==> src/rtl/alu_seq.sv <==
// Sequential ALU: latches two operands on a load command, runs a one-hot op,
// with a WIDTH-iteration shift-add unsigned multiplier and exposed FSM status.
module alu_seq #(
  parameter int WIDTH = 8
) (
  input  logic             clk,
  input  logic             rst,
  input  logic             on,
  input  logic [2:0]       in_sel,
  input  logic [WIDTH-1:0] num1,
  input  logic [WIDTH-1:0] num2,
  input  logic [6:0]       out_sel,
  output logic [WIDTH-1:0] final1,
  output logic [WIDTH-1:0] final2,
  output logic [WIDTH-1:0] out,
  output logic [WIDTH-1:0] out_hi,
  output logic             carry,
  output logic             zero,
  output logic             busy,
  output logic             done,
  output logic             err,
  output logic [1:0]       currState,
  output logic [1:0]       nextState
);

  localparam int CW = $clog2(WIDTH) + 1;

  typedef enum logic [1:0] {
    IDLE = 2'b00,
    LOAD = 2'b01,
    MULT = 2'b10,
    DONE = 2'b11
  } state_t;

  state_t               state;
  state_t               next_state;
  logic [CW-1:0]        cnt;
  logic [2*WIDTH-1:0]   acc;
  logic [2*WIDTH-1:0]   acc_next;
  logic [WIDTH:0]       res;
  logic                 cmd_rst;
  logic                 cmd_load;
  logic                 op_legal;
  logic                 op_mul;
  logic                 mul_last;
  logic                 bit_sel;

  // Single-cycle ops; bit WIDTH carries the carry/borrow flag.
  function automatic logic [WIDTH:0] single_op(input logic [6:0]       op,
                                               input logic [WIDTH-1:0] a,
                                               input logic [WIDTH-1:0] b);
    logic [WIDTH:0] r;
    logic [32:0]    sh;
    r  = '0;
    sh = 33'(b);
    case (op)
      7'b1000000: r = {1'b0, a} + {1'b0, b};
      7'b0100000: r = {(a < b), a - b};
      7'b0010000: r = {1'b0, a & b};
      7'b0001000: r = {1'b0, a | b};
      7'b0000100: r = {1'b0, a ^ b};
      7'b0000010: begin
        if (sh >= 33'(WIDTH)) r = '0;
        else                  r = {1'b0, a << b};
      end
      default:    r = '0;
    endcase
    return r;
  endfunction

  assign cmd_rst   = (in_sel == 3'b001);
  assign cmd_load  = (in_sel == 3'b010);
  assign op_legal  = (out_sel != 7'd0) && ((out_sel & (out_sel - 7'd1)) == 7'd0);
  assign op_mul    = (out_sel == 7'b0000001);
  assign mul_last  = (cnt == CW'(WIDTH - 1));
  assign bit_sel   = |(final2 & (WIDTH'(1) << cnt));
  assign acc_next  = acc + (bit_sel ? ({{WIDTH{1'b0}}, final1} << cnt) : '0);
  assign res       = single_op(out_sel, final1, final2);
  assign currState = state;
  assign nextState = next_state;

  always_comb begin
    next_state = state;
    if (on) begin
      if (cmd_rst) begin
        next_state = IDLE;
      end else begin
        case (state)
          IDLE: if (cmd_load) next_state = LOAD;
          LOAD: next_state = op_mul ? MULT : DONE;
          MULT: if (mul_last) next_state = DONE;
          DONE: next_state = IDLE;
          default: next_state = IDLE;
        endcase
      end
    end
  end

  // Register stage: operands, results, flags and FSM advance together.
  always_ff @(posedge clk or posedge rst) begin
    if (rst) begin
      state  <= IDLE;
      final1 <= '0;
      final2 <= '0;
      out    <= '0;
      out_hi <= '0;
      carry  <= 1'b0;
      zero   <= 1'b0;
      busy   <= 1'b0;
      done   <= 1'b0;
      err    <= 1'b0;
      acc    <= '0;
      cnt    <= '0;
    end else if (on) begin
      state <= next_state;
      busy  <= (next_state == LOAD) || (next_state == MULT);
      done  <= (next_state == DONE);
      if (cmd_rst) begin
        final1 <= '0;
        final2 <= '0;
        out    <= '0;
        out_hi <= '0;
        carry  <= 1'b0;
        zero   <= 1'b0;
        err    <= 1'b0;
        acc    <= '0;
        cnt    <= '0;
      end else begin
        case (state)
          IDLE: begin
            if (cmd_load) begin
              final1 <= num1;
              final2 <= num2;
              err    <= 1'b0;
            end
          end
          LOAD: begin
            if (op_mul) begin
              acc <= '0;
              cnt <= '0;
            end else if (op_legal) begin
              out    <= res[WIDTH-1:0];
              carry  <= res[WIDTH];
              zero   <= (res[WIDTH-1:0] == '0);
              out_hi <= '0;
            end else begin
              err <= 1'b1;
            end
          end
          MULT: begin
            acc <= acc_next;
            cnt <= cnt + CW'(1);
            if (mul_last) begin
              out    <= acc_next[WIDTH-1:0];
              out_hi <= acc_next[2*WIDTH-1:WIDTH];
              carry  <= |acc_next[2*WIDTH-1:WIDTH];
              zero   <= (acc_next == '0);
            end
          end
          default: ;
        endcase
      end
    end
  end

endmodule

==> config.mk <==
export PLATFORM = ihp-sg13g2
export DESIGN_NAME = alu_seq
export DESIGN_NICKNAME = d
export VERILOG_FILES = /design/src/rtl/alu_seq.sv
export SDC_FILE = /design/constraint.sdc
export NUM_CORES = 1
export LEC_CHECK = 0
export ABC_AREA = 1
export BUFFER_PORTS_ARGS = -buffer_cell sg13g2_buf_2
export CORE_MARGIN = 17
export CORE_UTILIZATION = 54
export DETAILED_ROUTE_END_ITERATION = 10
export GPL_TIMING_DRIVEN = 0
export PLACE_DENSITY = 0.79
export SYNTH_ARGS = -nofsm -noshare
export SYNTH_HDL_FRONTEND = slang
export SYNTH_SLANG_ARGS = --single-unit
==> constraint.sdc <==
create_clock -name clk -period 2.2 [get_ports clk]
set_input_delay 0.66 -clock clk [delete_from_list [all_inputs] [get_ports clk]]
set_output_delay 0.66 -clock clk [all_outputs]
set_load 0.01 [all_outputs]
==> Word-level counts from Yosys, hierarchy flattened <==
Index checks and enable logic that the tools add are counted.
W data, S select, Z words.
{ "word_totals": {"ff_bits": 59, "latch_bits": 0, "ram_bits": 0, "rom_bits": 0, "n_memories": 0} }
{ "op_classes": {"n_addsub": 5, "n_mul": 0, "n_div": 0, "magnitude_cmp": 2, "n_eq_ne": 22, "shifts": 3, "mux": 46, "bitwise": 5, "reduce_logical": 17} }
{ "ops": {"columns": ["op", "count"], "rows": [
  ["$mux W8", 15],
  ["$pmux W9 S6", 1],
  ["$mux W16", 3],
  ["$pmux W16 S2", 1],
  ["$pmux W8 S2", 2],
  ["$ne A3 B3 Y1 const B", 6],
  ["$add A16 B16 Y16", 1],
  ["$and A8 B8 Y8", 2],
  ["$logic_not A16 Y1", 1],
  ["$reduce_or A8 Y1", 2],
  ["$shl A8 B4 Y16", 1],
  ["$mux W1", 13],
  ["$reduce_and A5 Y1", 2],
  ["$add A8 B8 Y9", 1],
  ["$eq A2 B2 Y1 const B", 4],
  ["$ge A8 B4 Y1 const B", 1],
  ["$logic_not A8 Y1", 1],
  ["$lt A8 B8 Y1", 1],
  ["$mux W2", 4],
  ["$mux W4", 2],
  ["$or A8 B8 Y8", 1],
  ["$pmux W2 S4", 1],
  ["$pmux W4 S2", 1],
  ["$shl A1 B4 Y8 const A", 1],
  ["26 further kinds", 32]
]} }

==> Longest topological paths before layout <==
Gate-level depths: netlist (run 1).
{ "depth": {"ltp_word": 9, "ltp_mapped": 32, "mapped_depth_nobuf": 31} }

==> Worst setup path before layout (run 1) <==
No wires, ideal clock.
{ "synth_path": {"kind": "in2reg", "from": "input out_sel[0]", "to": "register out_hi[0]", "setup_ps": 124, "arrival_ps": 2120, "required_ps": 2076, "slack_ps": -44, "stages": 14, "path_cell_list": "nor2_1 inv_1 nor2_1 nand3_1 nor2_1 inv_1 a221oi_1 nand4_1 nand2_1 nand2_1 inv_1 buf_1 nor2_1 a21oi_1"} }
{ "synth_between": {"elab_chain_len": 6} }
{ "synth_rtl": {"columns": ["item", "line_no", "text"], "rows": [
  ["from (decl)", "12", "input logic [6:0] out_sel,"],
  ["$sub A7 B1 Y7", "73", "assign op_legal = (out_sel != 7'd0) && ((out_sel & (out_sel - 7'd1)) == 7'd0);"],
  ["$and A7 B7 Y7", "73", null],
  ["$logic_not A7 Y1", "73", null],
  ["$logic_and A1 B1 Y1", "73", null],
  ["$ne A3 B3 Y1 (no source line)", null, null],
  ["$reduce_and A5 Y1 (no source line) (*)", null, null],
  ["to (signal assigned)", "155", "out_hi <= acc_next[2*WIDTH-1:WIDTH];"],
  ["to (decl)", "16", "output logic [WIDTH-1:0] out_hi,"]
]} }
Every way passes the cells marked *; elsewhere a longest branch is shown, timed or not.
A chain may end at the register's enable or synchronous reset.

==> Worst setup path after layout (run 1) <==
{ "layout_path": {"from": "register cnt[1]", "to": "register zero"} }
{ "layout_between": {"elab_chain_len": 9} }
{ "layout_rtl": {"columns": ["item", "line_no", "text"], "rows": [
  ["from (decl)", "37", "logic [CW-1:0] cnt;"],
  ["from (signal assigned)", "152", "cnt <= cnt + CW'(1);"],
  ["$shl A1 B4 Y8", "76", "assign bit_sel = |(final2 & (WIDTH'(1) << cnt));"],
  ["$and A8 B8 Y8", "76", null],
  ["$reduce_or A8 Y1", "76", null],
  ["$mux W16", "77", "assign acc_next = acc + (bit_sel ? ({{WIDTH{1'b0}}, final1} << cnt) : '0);"],
  ["$add A16 B16 Y16", "77", null],
  ["$logic_not A16 Y1", "157", "zero <= (acc_next == '0);"],
  ["$mux W1", "153", "if (mul_last) begin"],
  ["$pmux W1 S2", "129", "case (state)"],
  ["$mux W1", "118", "if (cmd_rst) begin"],
  ["to (signal assigned)", "144", "zero <= (res[WIDTH-1:0] == '0);"],
  ["to (signal assigned)", "157", null],
  ["to (decl)", "18", "output logic zero,"]
]} }
Several ways; a longest one is shown, not always the timed one. The select of a mux whose other input is x is not followed.

==> results of run 1 <==
==> cells by family after synthesis <==
kind of cell | share of synthesized area (%)
flops | 33.9
xor+xnor | 3.58
mux | 1.49
simple gates | 33.1
compound gates | 17.3
buf+inv | 10.6
==> registers in the layout, indices dropped and copies added (netlist names) <==
| signal | cells |
|---|---|
| out | 8 |
| final2 | 8 |
| final1 | 8 |
| currState | 2 |
| out_hi | 8 |
| done | 1 |
| acc | 16 |
| busy | 1 |
| cnt | 4 |
| carry | 1 |
| zero | 1 |
| err | 1 |
==> what timing repair did <==
action / 4_1_cts / 5_1_grt
endpoints found under the setup margin: 28 / 33
pin swaps: 23 / 47
resized for setup: 45 / 51
setup buffers: 121 / 39
==> routing by layer <==
metal	up-vias	wire length [um]	share of wire [%]
Metal1	2852	-	-
Metal2	2689	11500	49
Metal3	424	9340	40
Metal4	8	2600	11
Metal5	-	60	0.26
==> report_power, final <==
group	internal, mW	switching (mW)	total [mW]
sequential	1.81	0.133	1.94
clock	0.554	0.341	0.895
combinational	0.832	1.12	1.96
==> stage by stage <==
| stage | hold WS, ps | total power, mW | instances |
|---|---|---|---|
| after detailed placement | 283 | 3.43 | 814 |
| after floorplan | 268 | 2.90 | 719 |
| final | 289 | 4.79 | 966 |
| after CTS | 293 | 4.53 | 949 |
| after global routing | 312 | 5.06 | 966 |
| after global placement | 281 | 3.33 | 787 |
==> worst max-delay path, delay by kind of cell, from the launching register on <==
kind                   cells  cell delay [ps]
AND/OR/NAND/NOR           22             1560
XOR/XNOR                   2              300
buffers and inverters      3              270
flip-flops                 1              230
AO/OA/AOI/OAI              2              220
==> cells in the final DEF, fill, tap and decap left out, types with 2 or more instances in the layout <==
cell / Yosys / routed
a21o_1: 2 / 2
nor4_2: 0 / 2
nand3_1: 38 / 38
buf_4: 2 / 6
nor2_2: 7 / 21
nor3_2: 0 / 4
a21oi_2: 2 / 12
a21oi_1: 39 / 29
buf_1: 15 / 146
nand2b_1: 19 / 17
nor2_1: 85 / 71
xor2_1: 7 / 7
nor2b_1: 7 / 6
buf_8: 1 / 22
o21ai_1: 89 / 89
dfrbpq_2: 0 / 2
xnor2_1: 14 / 14
a221oi_1: 5 / 5
nor4_1: 4 / 2
nand2_1: 136 / 118
inv_8: 1 / 2
buf_2: 4 / 89
inv_1: 108 / 109
and2_1: 3 / 3
nor3_1: 9 / 5
mux2_1: 7 / 7
nand2b_2: 2 / 4
nand4_1: 6 / 6
a22oi_1: 17 / 17
buf_16: 2 / 3
inv_2: 0 / 3
nand3b_1: 2 / 2
dfrbpq_1: 59 / 57
nand2_2: 25 / 43
==> how the worst max path moves through the flow <==
stage / from / end / slack, ps / depth (start not counted)
floorplan: cnt[1] / zero / -30 / 30
global placement: out_sel[2] / out_hi[3] / -490 / 15
detailed placement: out_sel[0] / out_hi[0] / -790 / 17
CTS: cnt[1] / zero / -280 / 29
global route: cnt[1] / zero / -640 / 27
finish: cnt[1] / zero / -500 / 29
==> area by class of cell <==
class	instances	area (um^2)	share of cell area [%]
Timing Repair Buffer	227	2000	18.0
Multi-Input combinational cell	526	4960	44.6
Clock buffer	17	392	3.52
Buffer	22	220	1.97
Sequential cell	59	2890	26.0
Clock inverter	5	27.2	0.245
Inverter	110	635	5.71
==> run metrics, run 1 <==
status complete, but fails checks; violated checks max-fanout violations, negative setup slack; # hold bufs at CTS 0; Primary FF master, synth dfrbpq_1; net count after synthesis 748; Hold Crit Endpoint acc[10]; CTS Buf Count 17; Final #Nets a little under 1000; Chip Width between 150 and 200 um; Yosys top cell area share 33.9%; HPWL after detailed placement ~16000 um; Worst Max-Slew Pin Slew 621 ps; Critical Path AT 2920 ps; MaxCap Viol Count 0; placed cell area 9330 um^2; reg2reg path depth 29; Setup TNS -5260 ps; DR WL/cell 24.3 um; die area 25500 um^2; final setup fails 20; fin util approximately three quarters; Worst path slowest cell dfrbpq_2; launch point of the worst reg-to-reg path cnt[1]; worst setup margin -499 ps; TritonRoute pass-1 iters 5; Die H about 160 um; relative slew slack roughly 75%; GR Util Metal2 approximately 31%; Fin. Hold Viols 0; H-tree depth 4; Worst Skew 4.46 ps; layout cell share with drive strength beyond 1 22.3%; Tapcells 0; P per Cell Area 431 nW/um^2; Crit Path Category reg2reg; first-pass GRT wire length 35600 um; Mean Syn Cell Area 11.8 um^2; initial antenna violation count 0; reg2reg end zero; Hold WC Path Type reg2reg; Overflow after GRT 0; GRT Resource Usage Total between 10% and 20%; # IOs 70; P_leak 328 nW; row cnt 32; ANT cells 0; most used cell, CP nand2_2; Metal3 Usage GRT 17.2%; Hold Startpoint acc[10]; RSZ-0062 raised after global routing true; RePlAce Congestion 0.526; post-synth cell types 32; Fmax 370 MHz; Ys Warns 1; Final min period 2700 ps; Starting Density between 50 and 60%; Max Slew Vio Count 0; VDD IR-drop max 11.3 mV; # port buffers 68; number of global-route vias before repair 5600; clock slew at the register clock pins of the worst setup and hold paths 30 ps; count leader, synth nand2_1; Metal4 usage 1.26%; CTS tree done; remaining antenna violation count 0; worst skew pair latency 330 ps; sequential area share after synthesis 33.9%; R2R setup slack -500 ps; CP Max Fanout 8; top cells by area, synth dfrbpq_1, nand2_1, o21ai_1; wirelength, routed between 20000 and 25000 um; Cells after Synth 719; P&R area growth vs syn 30.6%; number of vias per cell 6.18; Root Buffer buf_4; Finished Cell Area 11100 um^2; Filler cells 703; Sink Count 59; pre-CTS WS -791 ps; Hold Path Cell Cnt 2; CP startpoint kind register; via count around 6000; Synth Register Bits 59; initial DRC count around 670; drt drc 0; Worst Path Required between 2000 and 2500 ps; max-fanout violation count 1; critical path's largest stage delay between 200 and 250 ps; area of the core 15200 um^2; Mapped Area around 8500 um^2; grt peak-use layer Metal2; Clock Tree Buf Depth 2; crit path capture type register; period utilization 123%; largest net degree at the start of global routing 17; top cell type by total area after synthesis dfrbpq_1; synth cell count leaders nand2_1, inv_1, o21ai_1
No activity file was read; power rests on OpenSTA's default activity.
==> run 2, diff against run 1 <==
--- a/config.mk
+++ b/config.mk
@@ -12,6 +12,7 @@
 export DETAILED_ROUTE_END_ITERATION = 10
 export GPL_TIMING_DRIVEN = 0
 export PLACE_DENSITY = 0.79
+export REMOVE_ABC_BUFFERS = 1
 export SYNTH_ARGS = -nofsm -noshare
 export SYNTH_HDL_FRONTEND = slang
 export SYNTH_SLANG_ARGS = --single-unit
==> run metrics, run 2 (synthesis results as in run 1) <==
VDD IR-drop max 8.17 mV (was 11.3 mV); P per Cell Area 434 nW/um^2 (was 431 nW/um^2); RePlAce Congestion 0.527 (was 0.526); Crit Path Category reg2reg (unchanged); area of the core 15200 um^2 (unchanged); Hold Slack 292 ps (was 289 ps); Top reg by flops acc (unchanged); most used cell, CP nand2_2 (unchanged); first-pass GRT wire length 33700 um (was 35600 um); commonest non-fill, non-tap cell in the layout nand2_1 (was buf_1); Tapcells 0 (unchanged); Clock Tree Buf Depth 2 (unchanged); worst skew pair latency 330 ps (about the same); # IOs 70 (unchanged); period utilization 118% (was 123%); RSZ-0062 raised after global routing true (unchanged); Critical Path AT 2800 ps (was 2920 ps); reg2reg path depth 30 (was 29); H-tree depth 4 (unchanged); largest net degree at the start of global routing 17 (unchanged); Fmax 386 MHz (was 370 MHz); final setup fails 14 (was 20); Worst Skew 5.27 ps (was 4.46 ps); # port buffers 69 (was 68); DR WL/cell 24.6 um (was 24.3 um); CP Max Fanout 8 (unchanged); Root Buffer buf_4 (unchanged); max reg flops 16 (unchanged); Final #Nets 915 (was 992); Hold WC Path Type reg2reg (unchanged); Finished Cell Area 10500 um^2 (was 11100 um^2); launch point of the worst reg-to-reg path cnt[0] (was cnt[1]); remaining antenna violation count 0 (unchanged); CP startpoint kind register (unchanged); Hold Startpoint acc[6] (was acc[10]); crit path capture type register (unchanged); CTS tree done (unchanged); Worst Path Required 2410 ps (was 2420 ps); reg2reg end zero (unchanged); layout cell share with drive strength beyond 1 23.1% (was 22.3%); violated checks max-fanout violations, negative setup slack (unchanged); row cnt 32 (unchanged); initial antenna violation count 0 (unchanged); critical path's largest stage delay 190 ps (was 230 ps); P&R area growth vs syn 23.4% (was 30.6%); worst setup margin -390 ps (was -499 ps); commonest non-fill, non-tap cells in the layout nand2_1, inv_1, o21ai_1 (was buf_1, nand2_1, inv_1); Starting Density 56.2% (unchanged); GRT Resource Usage Total 11.2% (was 12.0%); Sink Count 59 (unchanged); Die H 160 um (unchanged); drt drc 0 (unchanged); placed cell area 9110 um^2 (was 9330 um^2); Filler cells 759 (was 703); max-fanout violation count 1 (unchanged); die area 25500 um^2 (unchanged); Worst Max-Slew Pin Slew 420 ps (was 621 ps); R2R setup slack -390 ps (was -500 ps); Hold Path Cell Cnt 2 (unchanged); wirelength, routed 21800 um (was 23500 um); status complete, but fails checks (unchanged); number of global-route vias before repair 5249 (was 5600); Worst path slowest cell dfrbpq_2 (unchanged); Fin. Hold Viols 0 (unchanged); Hold Crit Endpoint acc[6] (was acc[10]); P_leak 355 nW (was 328 nW); via count 5667 (was 5973); Final min period 2590 ps (was 2700 ps); Setup TNS -2610 ps (was -5260 ps); relative slew slack 83.2% (was 75.2%); Max Slew Vio Count 0 (unchanged); Chip Width 160 um (unchanged); CTS Buf Count 17 (unchanged); MaxCap Viol Count 0 (unchanged); clock slew at the register clock pins of the worst setup and hold paths 30 ps (about the same); ANT cells 0 (unchanged); HPWL after detailed placement 16000 um (was 16100 um); TritonRoute pass-1 iters 4 (was 5); Overflow after GRT 0 (unchanged); initial DRC count 522 (was 668); number of vias per cell 6.37 (was 6.18)
==> run 2: cell types whose count changed in the layout (fill, tap and decap cells not counted), moves of 2 or more <==
cell,delta
inv_2,+3
buf_2,-16
nand2b_2,-2
nand2b_1,+2
buf_1,-59
a21oi_2,+5
dfrbpq_2,+3
dfrbpq_1,-3
inv_1,-2
a21oi_1,-5
==> run 2: worst max path at each step <==
stage / slack (ps) / cells past startpoint / start / to
6_report: -390 / 30 / cnt[0] / zero
5_1_grt: -580 / 31 / cnt[0] / zero
4_1_cts: -290 / 28 / cnt[0] / zero
3_5_place_dp: -720 / 15 / out_sel[2] / out_hi[6]
3_3_place_gp: -850 / 13 / out_sel[2] / out_hi[6]
2_1_floorplan: -240 / 12 / out_sel[0] / out_hi[6]
==> run 2: through the flow <==
step	setup slack, ps	instances	utilization, %	power (mW)
after floorplan	-238	695	-	2.81
after global placement	-850	764	58.4	3.24
after detailed placement	-719	800	60.1	3.35
after CTS	-286	882	67.1	4.37
after global routing	-583	889	69.3	4.81
final	-390	889	69.3	4.56
==> run 2: report_power, final <==
group          internal, mW  switching (mW)
clock                 0.553           0.336
sequential             1.81           0.165
combinational         0.678            1.02
==> run 2: layout make-up <==
cell class                      instances  area (um^2)  share of cell area, %
Inverter                              110          628                   5.97
Clock inverter                          5         27.2                  0.259
Timing Repair Buffer                  172         1580                   15.1
Sequential cell                        59         2900                   27.6
Multi-Input combinational cell        526         4980                   47.4
Clock buffer                           17          392                   3.73
==> run 2: repair_timing <==
item	CTS	global route
setup endpoints to repair	27	28
hold buffers	0	0
setup buffers	66	34
resized for setup	37	58
pin swaps	21	38
==> run 2: critical path, delay by kind of cell (launching register included) <==
kind / cells / cell delay (ps)
AOI/OAI and AO/OA: 3 / 370
buffers and inverters: 5 / 390
xor gates and xnor gates: 1 / 180
DFF: 1 / 190
and+or+nand+nor: 21 / 1370
==> run 2: metal layers <==
metal   global-route usage (%)  up-vias  routed length, um
Metal1                       -     2693                  -
Metal5                       0        -                 11
Metal4                   0.903        6               2350
Metal3                    15.8      388               8670
Metal2                    30.1     2580              10800
==> run 3, diff against run 2 <==
--- a/config.mk
+++ b/config.mk
@@ -7,6 +7,7 @@
 export LEC_CHECK = 0
 export ABC_AREA = 1
 export BUFFER_PORTS_ARGS = -buffer_cell sg13g2_buf_2
+export CORE_ASPECT_RATIO = 0.8
 export CORE_MARGIN = 17
 export CORE_UTILIZATION = 54
 export DETAILED_ROUTE_END_ITERATION = 10
==> constraint.sdc (replaced) <==
create_clock -name clk -period 2.2 [get_ports clk]
set_input_delay 0.22 -clock clk [delete_from_list [all_inputs] [get_ports clk]]
set_output_delay 0.22 -clock clk [all_outputs]
set_load 0.01 [all_outputs]
==> run metrics, run 3 (synthesis results as in run 1) <==
P&R area growth vs syn 23.7% (was 23.4%); Final #Nets 902 (was 915); Sw Ratio 30.4% (was 33.3%); Final min period 2590 ps (about the same); Critical Path AT 2760 ps (was 2800 ps); row cnt 29 (was 32); Worst Max-Slew Pin Slew 694 ps (was 420 ps); ANT cells 0 (unchanged); commonest non-fill, non-tap cells in the layout nand2_1, inv_1, o21ai_1 (unchanged); Hold Slack 100 ps (was 292 ps); initial DRC count 615 (was 522); pre-CTS WS -505 ps (was -719 ps); CP bufs+invs 2 (was 5); max reg flops 16 (unchanged); most used cell, CP nand2_2 (unchanged); crit path capture type register (unchanged); placed insts 800 (unchanged); Clock Tree Buf Depth 2 (unchanged); P per Cell Area 477 nW/um^2 (was 434 nW/um^2); HPWL after detailed placement 15400 um (was 16000 um); worst setup margin -388 ps (was -390 ps); MaxCap Viol Count 0 (unchanged); CTS Buf Count 17 (unchanged); relative slew slack 72.3% (was 83.2%); Internal Power 3.50 mW (was 3.04 mW); period utilization 118% (about the same); Worst Path Required 2370 ps (was 2410 ps); worst skew pair latency 290 ps (was 330 ps); reg2reg path depth 29 (was 30); GRT Resource Usage Total 11.1% (was 11.2%); largest net degree at the start of global routing 17 (unchanged); Top reg by flops acc (unchanged); commonest non-fill, non-tap cell in the layout nand2_1 (unchanged); number of vias per cell 6.26 (was 6.37); clock slew at the register clock pins of the worst setup and hold paths 30 ps (about the same); Worst Skew 5.64 ps (was 5.27 ps); CP startpoint kind register (unchanged); fin cells 876 (was 889); switching power 1.53 mW (was 1.52 mW); number of global-route vias before repair 5211 (was 5249); Fmax 386 MHz (about the same); final setup fails 17 (was 14); critical path's largest stage delay 220 ps (was 190 ps); Design Power 5.02 mW (was 4.56 mW); violated checks max-fanout violations, negative setup slack (unchanged); max-fanout violation count 1 (unchanged); Sink Count 59 (unchanged); CP Max Fanout 8 (unchanged); Overflow after GRT 0 (unchanged); Chip Width 174 um (was 160 um); initial antenna violation count 0 (unchanged); first-pass GRT wire length 33200 um (was 33700 um); clock power share 30.1% (was 19.5%); # IOs 70 (unchanged); Hold Path Cell Cnt 3 (was 2); # hold bufs at CTS 0 (unchanged); Hold WC Path Type in2reg (was reg2reg); Crit Path Category reg2reg (unchanged); Max Slew Vio Count 0 (unchanged); RePlAce Congestion 0.517 (was 0.527); via count 5485 (was 5667); Filler cells 757 (was 759); layout cell share with drive strength beyond 1 19.5% (was 23.1%); H-tree depth 4 (unchanged); RSZ-0062 raised after global routing true (unchanged); TritonRoute pass-1 iters 5 (was 4); Logic pwr share 30.7% (was 37.2%); wirelength, routed 20900 um (was 21800 um); area of the core 15300 um^2 (was 15200 um^2); P_leak 371 nW (was 355 nW); VDD IR-drop max 12.6 mV (was 8.17 mV); delay-heaviest family, CP simple AND/OR/NAND/NOR gates (unchanged); remaining antenna violation count 0 (unchanged); die area 25500 um^2 (about the same); Tapcells 0 (unchanged); Root Buffer buf_8 (was buf_4); status complete, but fails checks (unchanged); # port buffers 69 (unchanged); Fin. Hold Viols 0 (unchanged); fin util 68.8% (was 69.3%); Starting Density 55.6% (was 56.2%); Worst path slowest cell dfrbpq_2 (unchanged); CTS tree done (unchanged); register share of total power 39.2% (was 43.3%); Worst path depth 29 (was 30); Die H 146 um (was 160 um); drt drc 0 (unchanged); DR WL/cell 23.8 um (was 24.6 um)
run 3: worst register-to-register path, delay by kind of cell (launching register included):
family / cells / stage delay [ps]
AO/OA/AOI/OAI: 3 / 370
buffers and inverters: 2 / 120
flip-flops: 1 / 220
AND/OR/NAND/NOR: 23 / 1640
XOR/XNOR: 1 / 130
run 3: worst paths after layout:
kind	from	endpoint	slack [ps]
max	cnt[1]	zero	-390
max reg2reg	cnt[1]	zero	-390
min in group asynchronous	rst	out[0]	450
min	num1[4]	final1[4]	100
min reg2reg	busy	busy	300
max in group asynchronous	rst	acc[1]	1120
run 3: cell type report:
| class | instances | area (um^2) | area share, % |
|---|---|---|---|
| Multi-Input combinational cell | 526 | 4850 | 46.0 |
| Sequential cell | 59 | 2900 | 27.5 |
| Timing Repair Buffer | 159 | 1380 | 13.1 |
| Clock buffer | 17 | 749 | 7.12 |
| Inverter | 110 | 624 | 5.93 |
| Clock inverter | 5 | 27.2 | 0.258 |
run 3: power groups by stage:
stage	Combinational (mW)	Sequential (mW)	Clock, mW
2_1_floorplan	0.806	2.01	0
3_3_place_gp	1.23	2.01	0
3_5_place_dp	1.37	1.97	0
4_1_cts	1.48	1.97	1.53
5_1_grt	1.69	2.00	1.57
6_report	1.54	1.97	1.51
run 3: what timing repair did:
item,CTS,global route
gates resized for setup,35,18
setup buffers,57,17
setup endpoints to repair,20,28
pin swaps,20,25
run 3: stage by stage:
stage	cell area [um^2]	setup TNS, ps
final	10500	-2960
after global routing	10500	-6240
after CTS	10500	-1200
after detailed placement	9110	-5460
after global placement	8850	-6290
after floorplan	8230	-213
run 3: per-layer routing:
layer   vias up  GRT usage [%]  wire [um]
Metal1     2667              -          -
Metal2     2488           29.1      10200
Metal3      320           16.6       8980
Metal4       10          0.573       1670
Metal5        -              0         39
